<file path="src/rtl/fetch_pkg.sv">
// Shared widths, opcode and types for the instruction fetch stage.
package fetch_pkg;

    localparam int ADDR_W = 8;
    localparam int DATA_W = 16;
    localparam logic [3:0] HALT_OPCODE = 4'hF;

    typedef enum logic [1:0] {
        IDLE   = 2'd0,
        RUN    = 2'd1,
        DRAIN  = 2'd2,
        HALTED = 2'd3
    } fetch_state_e;

    typedef struct packed {
        logic [ADDR_W-1:0] pc;
        logic [DATA_W-1:0] data;
    } buf_entry_t;

    function automatic logic is_halt(input logic [DATA_W-1:0] word);
        return (word[DATA_W-1 -: 4] == HALT_OPCODE);
    endfunction

endpackage

</file>
<file path="src/rtl/fetch_buffer.sv">
// Two-entry instruction FIFO of {pc, data}. Slot 0 is always the head, so the
// head and valid outputs come straight from registers.
module fetch_buffer
    import fetch_pkg::*;
(
    input  logic       clk,
    input  logic       rst_ni,
    input  logic       push_i,
    input  logic       pop_i,
    input  logic       flush_i,
    input  buf_entry_t push_entry_i,
    output buf_entry_t head_o,
    output logic [1:0] count_o,
    output logic       valid_o
);

    buf_entry_t slot0_q, slot0_d;
    buf_entry_t slot1_q, slot1_d;
    logic [1:0] count_q, count_d;
    logic       valid_q;

    // Next contents: flush wins over push; a pop shifts slot 1 into the head.
    always_comb begin
        slot0_d = slot0_q;
        slot1_d = slot1_q;
        count_d = count_q;
        if (flush_i) begin
            count_d = 2'd0;
        end else begin
            case (count_q)
                2'd0: begin
                    if (push_i) begin
                        slot0_d = push_entry_i;
                        count_d = 2'd1;
                    end else begin
                        count_d = 2'd0;
                    end
                end
                2'd1: begin
                    if (push_i && pop_i) begin
                        slot0_d = push_entry_i;
                    end else if (push_i) begin
                        slot1_d = push_entry_i;
                        count_d = 2'd2;
                    end else if (pop_i) begin
                        count_d = 2'd0;
                    end else begin
                        count_d = 2'd1;
                    end
                end
                2'd2: begin
                    if (pop_i) begin
                        slot0_d = slot1_q;
                        if (push_i) begin
                            slot1_d = push_entry_i;
                        end else begin
                            count_d = 2'd1;
                        end
                    end else begin
                        count_d = 2'd2;
                    end
                end
                default: begin
                    count_d = 2'd0;
                end
            endcase
        end
    end

    // Buffer storage, occupancy and registered valid flag.
    always_ff @(posedge clk or negedge rst_ni) begin
        if (!rst_ni) begin
            slot0_q <= '0;
            slot1_q <= '0;
            count_q <= 2'd0;
            valid_q <= 1'b0;
        end else begin
            slot0_q <= slot0_d;
            slot1_q <= slot1_d;
            count_q <= count_d;
            valid_q <= (count_d != 2'd0);
        end
    end

    assign head_o  = slot0_q;
    assign count_o = count_q;
    assign valid_o = valid_q;

endmodule

</file>
<file path="src/rtl/fetch_unit.sv">
// Instruction fetch stage: owns the PC, issues one address per cycle to
// program_memory, buffers returned words and hands them to the decoder.
module fetch_unit #(
    parameter int                ADDR_W    = 8,
    parameter int                DATA_W    = 16,
    parameter logic [ADDR_W-1:0] RESET_PC  = 8'h00,
    parameter int                BUF_DEPTH = 2
) (
    input  logic              clk,
    input  logic              rst,
    input  logic              enable,
    output logic [ADDR_W-1:0] mem_addr,
    input  logic [DATA_W-1:0] mem_data,
    output logic [DATA_W-1:0] instr,
    output logic [ADDR_W-1:0] instr_pc,
    output logic              instr_valid,
    input  logic              instr_ready,
    input  logic              redirect,
    input  logic [ADDR_W-1:0] redirect_pc,
    output logic              halted
);

    import fetch_pkg::*;

    localparam logic [ADDR_W-1:0] PC_ONE = {{(ADDR_W-1){1'b0}}, 1'b1};

    fetch_state_e      state_q, state_d;
    logic [ADDR_W-1:0] pc_q, pc_d;
    logic [ADDR_W-1:0] inflight_pc_q, inflight_pc_d;
    logic              inflight_q, inflight_d;
    logic              halted_q, halted_d;

    logic              pop_s, push_s, issue_s, halt_cap_s, drain_done_s;
    logic              buf_valid_s;
    logic [1:0]        count_s;
    logic [2:0]        demand_s;
    buf_entry_t        push_entry_s, head_s;

    // A response is discarded rather than captured when a redirect lands with it.
    assign pop_s      = buf_valid_s && instr_ready;
    assign push_s     = inflight_q && !redirect;
    assign halt_cap_s = push_s && is_halt(mem_data);

    assign push_entry_s.pc   = inflight_pc_q;
    assign push_entry_s.data = mem_data;

    // Slots committed after this edge if nothing new is issued.
    assign demand_s = {1'b0, count_s} + {2'b00, inflight_q} - {2'b00, pop_s};

    assign issue_s = (state_q == RUN) && !redirect && !halt_cap_s
                     && (demand_s < 3'(BUF_DEPTH));

    assign drain_done_s = (count_s == 2'd0) || ((count_s == 2'd1) && pop_s);

    fetch_buffer u_buffer (
        .clk          (clk),
        .rst_ni       (rst),
        .push_i       (push_s),
        .pop_i        (pop_s),
        .flush_i      (redirect),
        .push_entry_i (push_entry_s),
        .head_o       (head_s),
        .count_o      (count_s),
        .valid_o      (buf_valid_s)
    );

    // Next-state, PC and in-flight tracking.
    always_comb begin
        state_d       = state_q;
        pc_d          = pc_q;
        inflight_d    = 1'b0;
        inflight_pc_d = inflight_pc_q;
        halted_d      = halted_q;
        case (state_q)
            IDLE: begin
                if (redirect) begin
                    pc_d = redirect_pc;
                end else begin
                    pc_d = pc_q;
                end
                if (enable) begin
                    state_d = RUN;
                end else begin
                    state_d = IDLE;
                end
            end
            RUN, DRAIN, HALTED: begin
                if (redirect) begin
                    state_d  = RUN;
                    pc_d     = redirect_pc;
                    halted_d = 1'b0;
                end else if (halt_cap_s) begin
                    state_d = DRAIN;
                end else if ((state_q == DRAIN) && drain_done_s) begin
                    state_d  = HALTED;
                    halted_d = 1'b1;
                end else begin
                    state_d = state_q;
                end
                if (issue_s) begin
                    pc_d          = pc_q + PC_ONE;
                    inflight_d    = 1'b1;
                    inflight_pc_d = pc_q;
                end else begin
                    inflight_d = 1'b0;
                end
            end
            default: begin
                state_d = IDLE;
            end
        endcase
    end

    // Control state registers.
    always_ff @(posedge clk or negedge rst) begin
        if (!rst) begin
            state_q       <= IDLE;
            pc_q          <= RESET_PC;
            inflight_q    <= 1'b0;
            inflight_pc_q <= '0;
            halted_q      <= 1'b0;
        end else begin
            state_q       <= state_d;
            pc_q          <= pc_d;
            inflight_q    <= inflight_d;
            inflight_pc_q <= inflight_pc_d;
            halted_q      <= halted_d;
        end
    end

    assign mem_addr    = pc_q;
    assign instr       = head_s.data;
    assign instr_pc    = head_s.pc;
    assign instr_valid = buf_valid_s;
    assign halted      = halted_q;

endmodule

</file>
<file path="config.mk">
export PLATFORM = asap7
export DESIGN_NAME = fetch_unit
export DESIGN_NICKNAME = d
export VERILOG_FILES = /design/src/rtl/fetch_pkg.sv /design/src/rtl/fetch_buffer.sv /design/src/rtl/fetch_unit.sv
export SDC_FILE = /design/constraint.sdc
export NUM_CORES = 1
export LEC_CHECK = 0
export BUFFER_PORTS_ARGS = -buffer_cell BUFx3_ASAP7_75t_R
export CAP_MARGIN = 40
export CELL_PAD_IN_SITES_DETAIL_PLACEMENT = 0
export CELL_PAD_IN_SITES_GLOBAL_PLACEMENT = 1
export CORE_MARGIN = 3
export CORE_UTILIZATION = 50
export CORNER = WC
export CTS_CLUSTER_SIZE = 12
export DETAILED_ROUTE_END_ITERATION = 10
export PLACE_DENSITY = 0.86
export SETUP_SLACK_MARGIN = 40.0
export SLEW_MARGIN = 20
export SYNTH_ARGS = -nofsm -noshare
export SYNTH_HDL_FRONTEND = slang
export SYNTH_SLANG_ARGS = --single-unit
</file>
<file path="constraint.sdc">
# times in ps, capacitances in fF
create_clock -name clk -period 1300 [get_ports clk]
set_input_delay 260 -clock clk [delete_from_list [all_inputs] [get_ports clk]]
set_output_delay 260 -clock clk [all_outputs]
set_load 1 [all_outputs]
</file>
==> results of run 1 <==
==> metrics by stage <==
step                std cells  setup WS [ps]  hold WS, ps
CTS                       586            663         81.4
floorplan                 453            723         79.1
global route              588            640         82.3
global placement          570            570         82.3
finish                    588            660         79.9
detailed placement        570            564         82.7
==> kinds of logic (layout without fill, tap and decap cells) <==
kind of cell	after synthesis	in the layout	share of synthesized area (%)
buffers and inverters	76	135	7.76
AOI/OAI and AO/OA	128	128	25.9
other	1	71	0.0792
DFF	71	71	48.7
and+or+nand+nor	107	107	17.6
==> worst max path at each step <==
stage / startpoint / end / cells after the start
6_report: instr_ready / u_buffer.head_o[23] / 7
3_3_place_gp: instr_ready / u_buffer.head_o[23] / 7
2_1_floorplan: instr_ready / mem_addr[1] / 6
4_1_cts: u_buffer.count_o[0] / u_buffer.slot1_q[20] / 5
5_1_grt: u_buffer.count_o[1] / u_buffer.head_o[22] / 5
3_5_place_dp: instr_ready / u_buffer.head_o[23] / 7
==> registers in the layout, indices dropped and copies added, names as in the netlist <==
name and flops:
halted 1, inflight_pc_q 8, inflight_q 1, mem_addr 8, state_q 2, u_buffer.count_o 2, u_buffer.head_o 24, u_buffer.slot1_q 24
u_buffer.valid_o 1
==> layout make-up <==
| cell class | count | area, um2 | share of cell area (%) |
|---|---|---|---|
| flip-flops and latches | 71 | 26.9 | 40.5 |
| multi-input cells | 235 | 24.0 | 36.1 |
| repair buffers | 67 | 6.01 | 9.04 |
| tie cells | 71 | 3.11 | 4.67 |
| inverters | 52 | 2.35 | 3.53 |
| well taps | 76 | 2.22 | 3.33 |
| clock buffers | 16 | 1.90 | 2.85 |
==> where the power goes <==
| part | internal [mW] | switching (mW) |
|---|---|---|
| Clock | 0.0201 | 0.0168 |
| Combinational | 0.0550 | 0.0466 |
| Sequential | 0.0832 | 0.0191 |
| Total | 0.158 | 0.0825 |
==> cells in the final DEF, fill, tap and decap left out, drive strengths merged <==
cell type / n
BUF: 83
DFFASRHQN: 71
TIEHI: 71
INV: 52
OA21: 51
AO21: 29
NAND2: 27
NOR2: 25
AOI21: 18
OR3: 16
AND3: 13
OAI21: 10
AND2: 7
OA211: 5
OA31: 5
AND5: 5
OR4: 5
AO221: 5
AND4: 4
OR2: 3
OR5: 2
OA221: 1
AO22: 1
AO222: 1
AO211: 1
AO32: 1
==> metal layers <==
| metal | global-route usage (%) | wire length (um) | vias up |
|---|---|---|---|
| M1 | - | - | 1477 |
| M2 | 11.9 | 446 | 2172 |
| M3 | 9.74 | 542 | 220 |
| M4 | 2.06 | 113 | 50 |
| M5 | 2.24 | 63 | 0 |
| M6 | 0 | 0 | 0 |
| M7 | 0 | 0 | - |
==> critical path: stages <==
cell and delay, ps:
BUFx3 27, INVx1 41, OA21x2 48, OA31x2 91, NOR2x1 86, BUFx2 104, OAI21x1 32
==> summary.md, run 1 <==
| Metric | Value |
|---|---|
| Clk sinks | 71 |
| First-pass GRT wire length | 1860 um |
| CP Class | primary input to flop |
| CP max FO | 25 |
| Post_cts resized | 0 |
| Vias/cell | 6.66 |
| Vias | 3,919 |
| Register area share after synthesis | 48.7% |
| Hold-fix buffers at CTS | 0 |
| Post-synth top flop | DFFASRHQNx1 |
| FILL cells | 588 |
| Synthesized area | 55.2 um2 |
| Leakage power | 612 nW |
| VDD IR-drop max | 1.44 mV |
| Final wirelength | 1170 um |
| CP arrival | 699 ps |
| Root Buffer | BUFx2 |
| Clock Skew | 8.34 ps |
| Ys Warns | 1 |
| Final GP Congestion | 0.543 |
| Area Overhead vs Synth | 20.3% |
| I/O pin total | 63 |
| 1st-iter DRT viols | 123 |
| CP Data Required Time | 1358 ps |
| Nets@finish | 536 |
| Final Slew Violations | 0 |
| Post-CTS setup buffers | 0 |
| Yosys top cell area share | 48.7% |
| Ant. Diodes | 0 |
| Fmax achieved | 1.56 GHz |
| Port buffer count | 62 |
| CTS Buf Count | 9 |
| Clock tree buffer depth | 2 |
| Layout cell share with drive strength beyond 1 | 31.3% |
| Placed instance area | 64.2 um2 |
| H-tree Lvls | 3 |
| Hold Crit Class | flop to flop |
| FF+latch count, synth | 71 |
| Post-route minimum period | 640 ps |
| Hold_sp | u_buffer.head_o[19] |
| Detailed-route wire length per cell | 1.98 um |
| Gr usage total | 5.28% |
| Actual slew at the worst max-slew pin | 225 ps |
| Reg2Reg Depth | 5 |
| Clock latency on the worst-skew pair | 96 ps |
| Synth area leaders | DFFASRHQNx1 (49%), OA21x2 (9.4%), AO21x1 (4.6%), NAND2x1 (4.3%), NOR2x1 (4.0%) |
| Synth cell types | 30 |
| Starting Density | 51.4% |
| CTS clk-pin slew, worst paths | 52 ps |
| Worst reg2reg path startpoint | u_buffer.count_o[1] |
| Standard-cell rows | 38 |
| CTS tree | done |
| Hold depth | 1 |
| Die W | 16.5 um |
| Hold Vio Cnt, Final | 0 |
| Gr ovfl total | 0 |
| Hold path endpoint | u_buffer.head_o[19] |
| Final TNS setup | 0 ps |
| CP Capture Type | flop |
| Largest net degree at the start of global routing | 43 |
| # setup viols final | 0 |
| RR Endpoint | u_buffer.head_o[23] |
| RSZ-0062 raised after global routing | false |
| Status | finished clean |
| Relative slew slack | 29.6% |
| Crit path launch type | primary input |
| Post-route ant nets | 0 |
| Max-Cap Viols | 0 |
| Power density over cell area | 3630 nW/um2 |
| TritonRoute pass-1 iters | 3 |
| Core Region | 107 um2 |
| Reg2Reg Setup Slack | 667 ps |
| Vias in the first global route | 3,532 |
| Final core utilization | 61.9% |
| Top cells by count, synth | DFFASRHQNx1 (71), OA21x2 (51), INVx1 (49) |
| Async SR Flop Fraction | 100% |
| Synth Instances | 383 |
| Post-route DRC | 0 |
| Yosys top cell by area | DFFASRHQNx1 |
| Post-DP HPWL | 872 um |
| Mean area per synthesized cell | 0.144 um2 |
| Die Span Y | 16.5 um |
| Fin area | 66.5 um2 |
| Top-count cell post-synth | DFFASRHQNx1 |
| Die ar. | 273 um2 |
| Power Total | 0.241 mW |
| Final worst path period share | 49.3% |
Power figures use the tool's default switching activity.
==> inputs of run 2 (changes only) <==
Settings changed: CORE_UTILIZATION 50 to 46, PLACE_DENSITY 0.86 to 0.8.
Clock period 1300 ps to 630 ps, I/O delays scaled along.
==> run 2 against run 1 <==
  * Clock skew shrank 2.6 ps
  * Combinational power grew 110%
  * Clock-buffer cell count shrank 1
  * Critical path type is now flop to flop
  * Flip-flop and latch count is the same
  * Largest power group is now combinational logic
  * Critical path depth shrank 2
==> summary.md, run 2 (synthesized netlist as in run 1, its figures left out) <==
| Metric | Value |
|---|---|
| Status | finished clean (unchanged) |
| CTS Buf Count | 9 (unchanged) |
| Power density over cell area | 7460 nW/um2 (was 3630 nW/um2) |
| Clock Skew | 5.73 ps (was 8.34 ps) |
| Worst-path cell chain | INVx3, OA211x2, OR5x1, OR5x1, AO211x2 (was BUFx3, INVx1, OA21x2, OA31x2, NOR2x1, BUFx2, OAI21x1) |
| CP max FO | 13 (was 25) |
| Post-route minimum period | 502 ps |
| Actual slew at the worst max-slew pin | 223 ps (was 225 ps) |
| Post_cts resized | 0 (unchanged) |
| Gr usage total | 4.93% (was 5.28%) |
| CP Data Required Time | 717 ps (was 1358 ps) |
| 1st-iter DRT viols | 82 (was 123) |
| Largest net degree at the start of global routing | 54 (was 43) |
| Hold-fix buffers at CTS | 0 (unchanged) |
| DR WL M3 | 539 um (was 542 um) |
| Layout cell share with drive strength beyond 1 | 31.9% (was 31.3%) |
| Crit path launch type | flop (was primary input) |
| Fin Hold WS | 31.3 ps (was 79.9 ps) |
| First-pass GRT wire length | 1820 um (was 1860 um) |
| Detailed-route wire length per cell | 1.96 um (was 1.98 um) |
| Ant. Diodes | 0 (unchanged) |
| Reg2Reg Setup Slack | 128 ps (was 667 ps) |
| RR Endpoint | mem_addr[7] (was u_buffer.head_o[23]) |
| Port buffer count | 62 (unchanged) |
| Final TNS setup | 0 ps (unchanged) |
| Post-route DRC | 0 (unchanged) |
| Post-route ant nets | 0 (unchanged) |
| Post-CTS setup buffers | 0 (unchanged) |
| TritonRoute pass-1 iters | 3 (unchanged) |
| Placed instance area | 64.7 um2 (was 64.2 um2) |
| I/O pin total | 63 (unchanged) |
| Post-DP HPWL | 866 um (was 872 um) |
| # setup viols final | 0 (unchanged) |
| Fin area | 67.2 um2 (was 66.5 um2) |
| Vias | 3,849 (was 3,919) |
| Most common cell on crit path | OR5x1 |
| M2 Wirelength | 451 um (was 446 um) |
| CP Class | flop to flop (was primary input to flop) |
| Gr ovfl total | 0 (unchanged) |
| H-tree Lvls | 3 (unchanged) |
| CTS clk-pin slew, worst paths | 33 ps (was 52 ps) |
| Pre-CTS setup slack | 118 ps (was 564 ps) |
| VDD IR-drop max | 2.76 mV (was 1.44 mV) |
| Area Overhead vs Synth | 21.7% (was 20.3%) |
| M4 Wirelength | 102 um (was 113 um) |
| Max-Cap Viols | 0 (unchanged) |
| Die W | 17.0 um (was 16.5 um) |
| Clock latency on the worst-skew pair | 91 ps (was 96 ps) |
| Slowest cell on the critical path | DFFASRHQNx1 (was BUFx2) |
| Die ar. | 288 um2 (was 273 um2) |
| Vias in the first global route | 3,530 (was 3,532) |
| CTS tree | done (unchanged) |
| Final worst path period share | 79.6% |
| Final core utilization | 58.5% (was 61.9%) |
| Core Region | 115 um2 (was 107 um2) |
| Leakage power | 624 nW (was 612 nW) |
| Clock tree buffer depth | 2 (unchanged) |
| CP Capture Point | mem_addr[7] (was u_buffer.head_o[23]) |
| Clk sinks | 71 (unchanged) |
| Relative slew slack | 30.4% (was 29.6%) |
| Final Slew Violations | 0 (unchanged) |
| Reg2Reg Depth | 5 (unchanged) |
| Final GP Congestion | 0.538 (was 0.543) |
| Largest stage delay on the critical path | 141 ps (was 104 ps) |
| Hold Crit Class | primary input to async pin (was flop to flop) |
| Die Span Y | 17.0 um (was 16.5 um) |
| CP arrival | 588 ps (was 699 ps) |
| Nets@finish | 541 (was 536) |
| CP Capture Type | flop (unchanged) |
| Crit. Startpoint | inflight_q (was instr_ready) |
| Standard-cell rows | 39 (was 38) |
| Commonest non-fill, non-tap cells in the layout | DFFASRHQNx1 (71), TIEHIx1 (71), BUFx3 (62) (was DFFASRHQNx1 (71), TIEHIx1 (71), BUFx3 (63)) |
| Starting Density | 48.1% (was 51.4%) |
| Vias/cell | 6.47 (was 6.66) |
| Root Buffer | BUFx4 (was BUFx2) |
| Worst reg2reg path startpoint | inflight_q (was u_buffer.count_o[1]) |
| Final WS setup | 128 ps (was 660 ps) |
| Fmax achieved | 1.99 GHz |
| Final wirelength | 1170 um (about the same) |
| RSZ-0062 raised after global routing | false (unchanged) |
| Hold Vio Cnt, Final | 0 (unchanged) |
run 2: changes by cell type in the layout (fill, tap and decap cells not counted), sizes merged:
cell | previous run | this run
BUF | 83 | 87
INV | 52 | 53
run 2: worst max-delay path: cells and delay by family (launching register included):
family                 cells  cell delay [ps]
DFF                        1              141
AOI/OAI and AO/OA          2              103
and+or+nand+nor            2              216
buffers and inverters      1               35
run 2: where the power goes:
group          switching [mW]  internal (mW)  total, mW  leakage, nW
sequential             0.0360          0.172      0.208          184
combinational          0.0982          0.115      0.214          405
clock                  0.0350         0.0446     0.0797         35.2
run 2: cell type report:
cell class / count / area [um2]
multi-input cells: 235 / 24.0
fillers: 669 / 47.6
tie cells: 71 / 3.11
clock buffers: 15 / 1.92
inverters: 52 / 2.35
well taps: 78 / 2.27
repair buffers: 72 / 6.59
flip-flops and latches: 71 / 26.9
clock inverters: 1 / 0.0729
run 2: per-layer routing:
layer | up-vias | GRT usage (%)
M1 | 1487 | -
M2 | 2129 | 11.1
M3 | 170 | 8.87
M4 | 61 | 1.86
M5 | 2 | 2.48
M6 | 0 | 0
M7 | - | 0
run 2: through the flow:
| step | total power, mW | cells |
|---|---|---|
| 2_1_floorplan | 0.375 | 453 |
| 3_3_place_gp | 0.425 | 577 |
| 3_5_place_dp | 0.428 | 577 |
| 4_1_cts | 0.507 | 593 |
| 5_1_grt | 0.524 | 595 |
| 6_report | 0.501 | 595 |
run 2: worst min path at each step:
stage / startpoint / endpoint / cells past startpoint
2_1_floorplan: u_buffer.head_o[16] / u_buffer.head_o[16] / 1
3_3_place_gp: u_buffer.head_o[5] / u_buffer.head_o[5] / 1
3_5_place_dp: u_buffer.head_o[20] / u_buffer.head_o[20] / 1
4_1_cts: mem_data[2] / u_buffer.slot1_q[2] / 2
5_1_grt: rst / u_buffer.head_o[21] / 1
6_report: rst / u_buffer.head_o[21] / 1
==> inputs of run 3 (changes only) <==
Settings changed: CORE_UTILIZATION 46 to 42, PLACE_DENSITY 0.8 to 0.77.
Clock period 630 ps to 425 ps, I/O delays scaled along.
==> run 3 against run 2 <==
  * The run now ends with negative setup slack unresolved
  * Sequential share of layout area fell by 4.4 points
  * Critical path depth increased by 2
  * Register-to-register slack worse by 140 ps
  * Clock skew increased by 0.42 ps
  * Combinational power grew 97%
  * Global-route usage increased by 0.46 points
  * Maximum frequency grew 15%
  * Sequential power up 50%
  * Core utilization is 1.3 points higher
  * First-iteration DRC count is the same
  * Worst hold slack lost 21 ps
  * Die area up 6.1%
==> summary.md, run 3 (synthesized netlist as in run 1, its figures left out) <==
| Metric | Value |
|---|---|
| CP arrival | 521 ps (was 588 ps) |
| Commonest non-fill, non-tap cells in the layout | BUFx3 (79), DFFASRHQNx1 (71), TIEHIx1 (71) (was DFFASRHQNx1 (71), TIEHIx1 (71), BUFx3 (62)) |
| Final Non-Filler Cells | 649 (was 595) |
| CP max FO | 8 (was 13) |
| Final GP Congestion | 0.539 (was 0.538) |
| M2 Wirelength | 484 um (was 451 um) |
| Post-route ant nets | 0 (unchanged) |
| Reg2Reg Depth | 7 (was 5) |
| CP Class | flop to flop (unchanged) |
| Vias/cell | 6.42 (was 6.47) |
| 1st-iter DRT viols | 82 (unchanged) |
| Post-route minimum period | 435 ps (was 502 ps) |
| Detailed-route wire length per cell | 2.04 um (was 1.96 um) |
| CP Capture Type | flop (unchanged) |
| Leakage power | 807 nW (was 624 nW) |
| VDD IR-drop max | 2.76 mV (about the same) |
| Worst reg2reg path startpoint | inflight_q (unchanged) |
| Fmax achieved | 2.30 GHz (was 1.99 GHz) |
| First-pass GRT wire length | 2110 um (was 1820 um) |
| Power density over cell area | 11,300 nW/um2 (was 7460 nW/um2) |
| CTS Buf Count | 9 (unchanged) |
| Vias in the first global route | 3,920 (was 3,530) |
| Hold Vio Cnt, Final | 0 (unchanged) |
| Area Overhead vs Synth | 36.6% (was 21.7%) |
| Power Total | 0.849 mW (was 0.501 mW) |
| Crit path launch type | flop (unchanged) |
| Vias | 4,164 (was 3,849) |
| Placed instance area | 67.8 um2 (was 64.7 um2) |
| Starting Density | 43.8% (was 48.1%) |
| Fin area | 75.5 um2 (was 67.2 um2) |
| Core Region | 126 um2 (was 115 um2) |
| DR WL M3 | 606 um (was 539 um) |
| Crit. Startpoint | inflight_q (unchanged) |
| Clock Skew | 6.15 ps (was 5.73 ps) |
| CTS clk-pin slew, worst paths | 34 ps (was 33 ps) |
| RR Endpoint | mem_addr[3] (was mem_addr[7]) |
| Die W | 17.5 um (was 17.0 um) |
| Port buffer count | 62 (unchanged) |
| Post-route DRC | 0 (unchanged) |
| Reg2Reg Setup Slack | -10 ps (was 128 ps) |
| Layout cell share with drive strength beyond 1 | 43.7% (was 31.9%) |
| CP Data Required Time | 511 ps (was 717 ps) |
| Standard-cell rows | 41 (was 39) |
| Cell count after placement | 612 (was 577) |
| Final wirelength | 1320 um (was 1170 um) |
| Clk sinks | 71 (unchanged) |
| Largest net degree at the start of global routing | 36 (was 54) |
| Relative slew slack | 46.9% (was 30.4%) |
| H-tree Lvls | 3 (unchanged) |
| Max-Cap Viols | 0 (unchanged) |
| Die ar. | 305 um2 (was 288 um2) |
| Final TNS setup | -54.4 ps (was 0 ps) |
| M4 Wirelength | 153 um (was 102 um) |
| Die Span Y | 17.5 um (was 17.0 um) |
| Post-DP HPWL | 941 um (was 866 um) |
| Hold Crit Class | primary input to async pin (unchanged) |
| Root Buffer | BUFx4 (unchanged) |
| I/O pin total | 63 (unchanged) |
| Clock latency on the worst-skew pair | 92 ps (was 91 ps) |
| TritonRoute pass-1 iters | 4 (was 3) |
| Ant. Diodes | 0 (unchanged) |
| Violated checks | negative setup slack |
| # setup viols final | 11 (was 0) |
| CP Capture Point | mem_addr[3] (was mem_addr[7]) |
| Gr usage total | 5.39% (was 4.93%) |
| Final Slew Violations | 0 (unchanged) |
| Clock tree buffer depth | 2 (unchanged) |
| Commonest non-fill, non-tap cell in the layout | BUFx3 |
| Final WS setup | -9.78 ps (was 128 ps) |
| CTS tree | done (unchanged) |
| Actual slew at the worst max-slew pin | 170 ps (was 223 ps) |
| RSZ-0062 raised after global routing | true (was false) |
| Nets@finish | 591 (was 541) |
| Final worst path period share | 102% (was 79.6%) |
| Gr ovfl total | 0 (unchanged) |
| Status | finished with violations (was finished clean) |
-- run 3: changes by cell type in the layout (fill, tap and decap cells not counted), sizes merged --
cell,before,now
BUF,87,135
OA221,1,2
AOI21,18,19
-- run 3: timing repair --
item,CTS,global route
setup buffers,13,3
pin swaps,10,6
resized for setup,38,47
hold buffers,0,0
cloned,5,0
endpoints found under the setup margin,69,74
-- run 3: routing by layer --
metal  part of all wire, %  track usage [%]
M7                       0                0
M5                     6.0             2.50
M6                       0                0
M3                      46             9.95
M2                      37             11.5
M4                      12             2.60
-- run 3: stage by stage --
| step | hold slack, ps | worst slack [ps] | utilization [%] |
|---|---|---|---|
| final | 10.3 | -9.78 | 59.8 |
| after global routing | 7.89 | -16.4 | 59.8 |
| after CTS | 11.8 | -5.32 | 57.9 |
| after detailed placement | 83.1 | -21.1 | 53.8 |
| after global placement | 82.6 | -7.84 | 53.8 |
| after floorplan | 56.8 | -0.0722 | - |
-- run 3: layout make-up --
cell class / instances / area (um2)
repair buffers: 120 / 12.4
clock buffers: 15 / 1.85
flip-flops and latches: 71 / 26.9
inverters: 52 / 2.45
tie cells: 71 / 3.11
clock inverters: 1 / 0.0729
multi-input cells: 237 / 26.2
well taps: 82 / 2.39
fillers: 700 / 50.7
-- run 3: how the worst min path moves through the flow --
stage | to | slack [ps] | cells after the start
final | u_buffer.head_o[21] | 10 | 1
after CTS | u_buffer.head_o[21] | 12 | 1
after global placement | u_buffer.head_o[20] | 83 | 1
after floorplan | halted | 57 | 0
after detailed placement | u_buffer.head_o[20] | 83 | 1
after global routing | u_buffer.slot1_q[23] | 8 | 1
-- run 3: report_power, final --
group          internal, mW  leakage (nW)  switching [mW]
logic                 0.240           590           0.182
registers             0.256           184          0.0550
clock network        0.0632          33.8          0.0526
total                 0.559           807           0.290
-- run 3: critical path: stages (launching register included) --
cell and delay (ps):
DFFASRHQNx1 92, BUFx3 39, INVx3 11, OA211x2 53, OR5x2 110, BUFx3 42, OA31x2 36, AO221x1 44
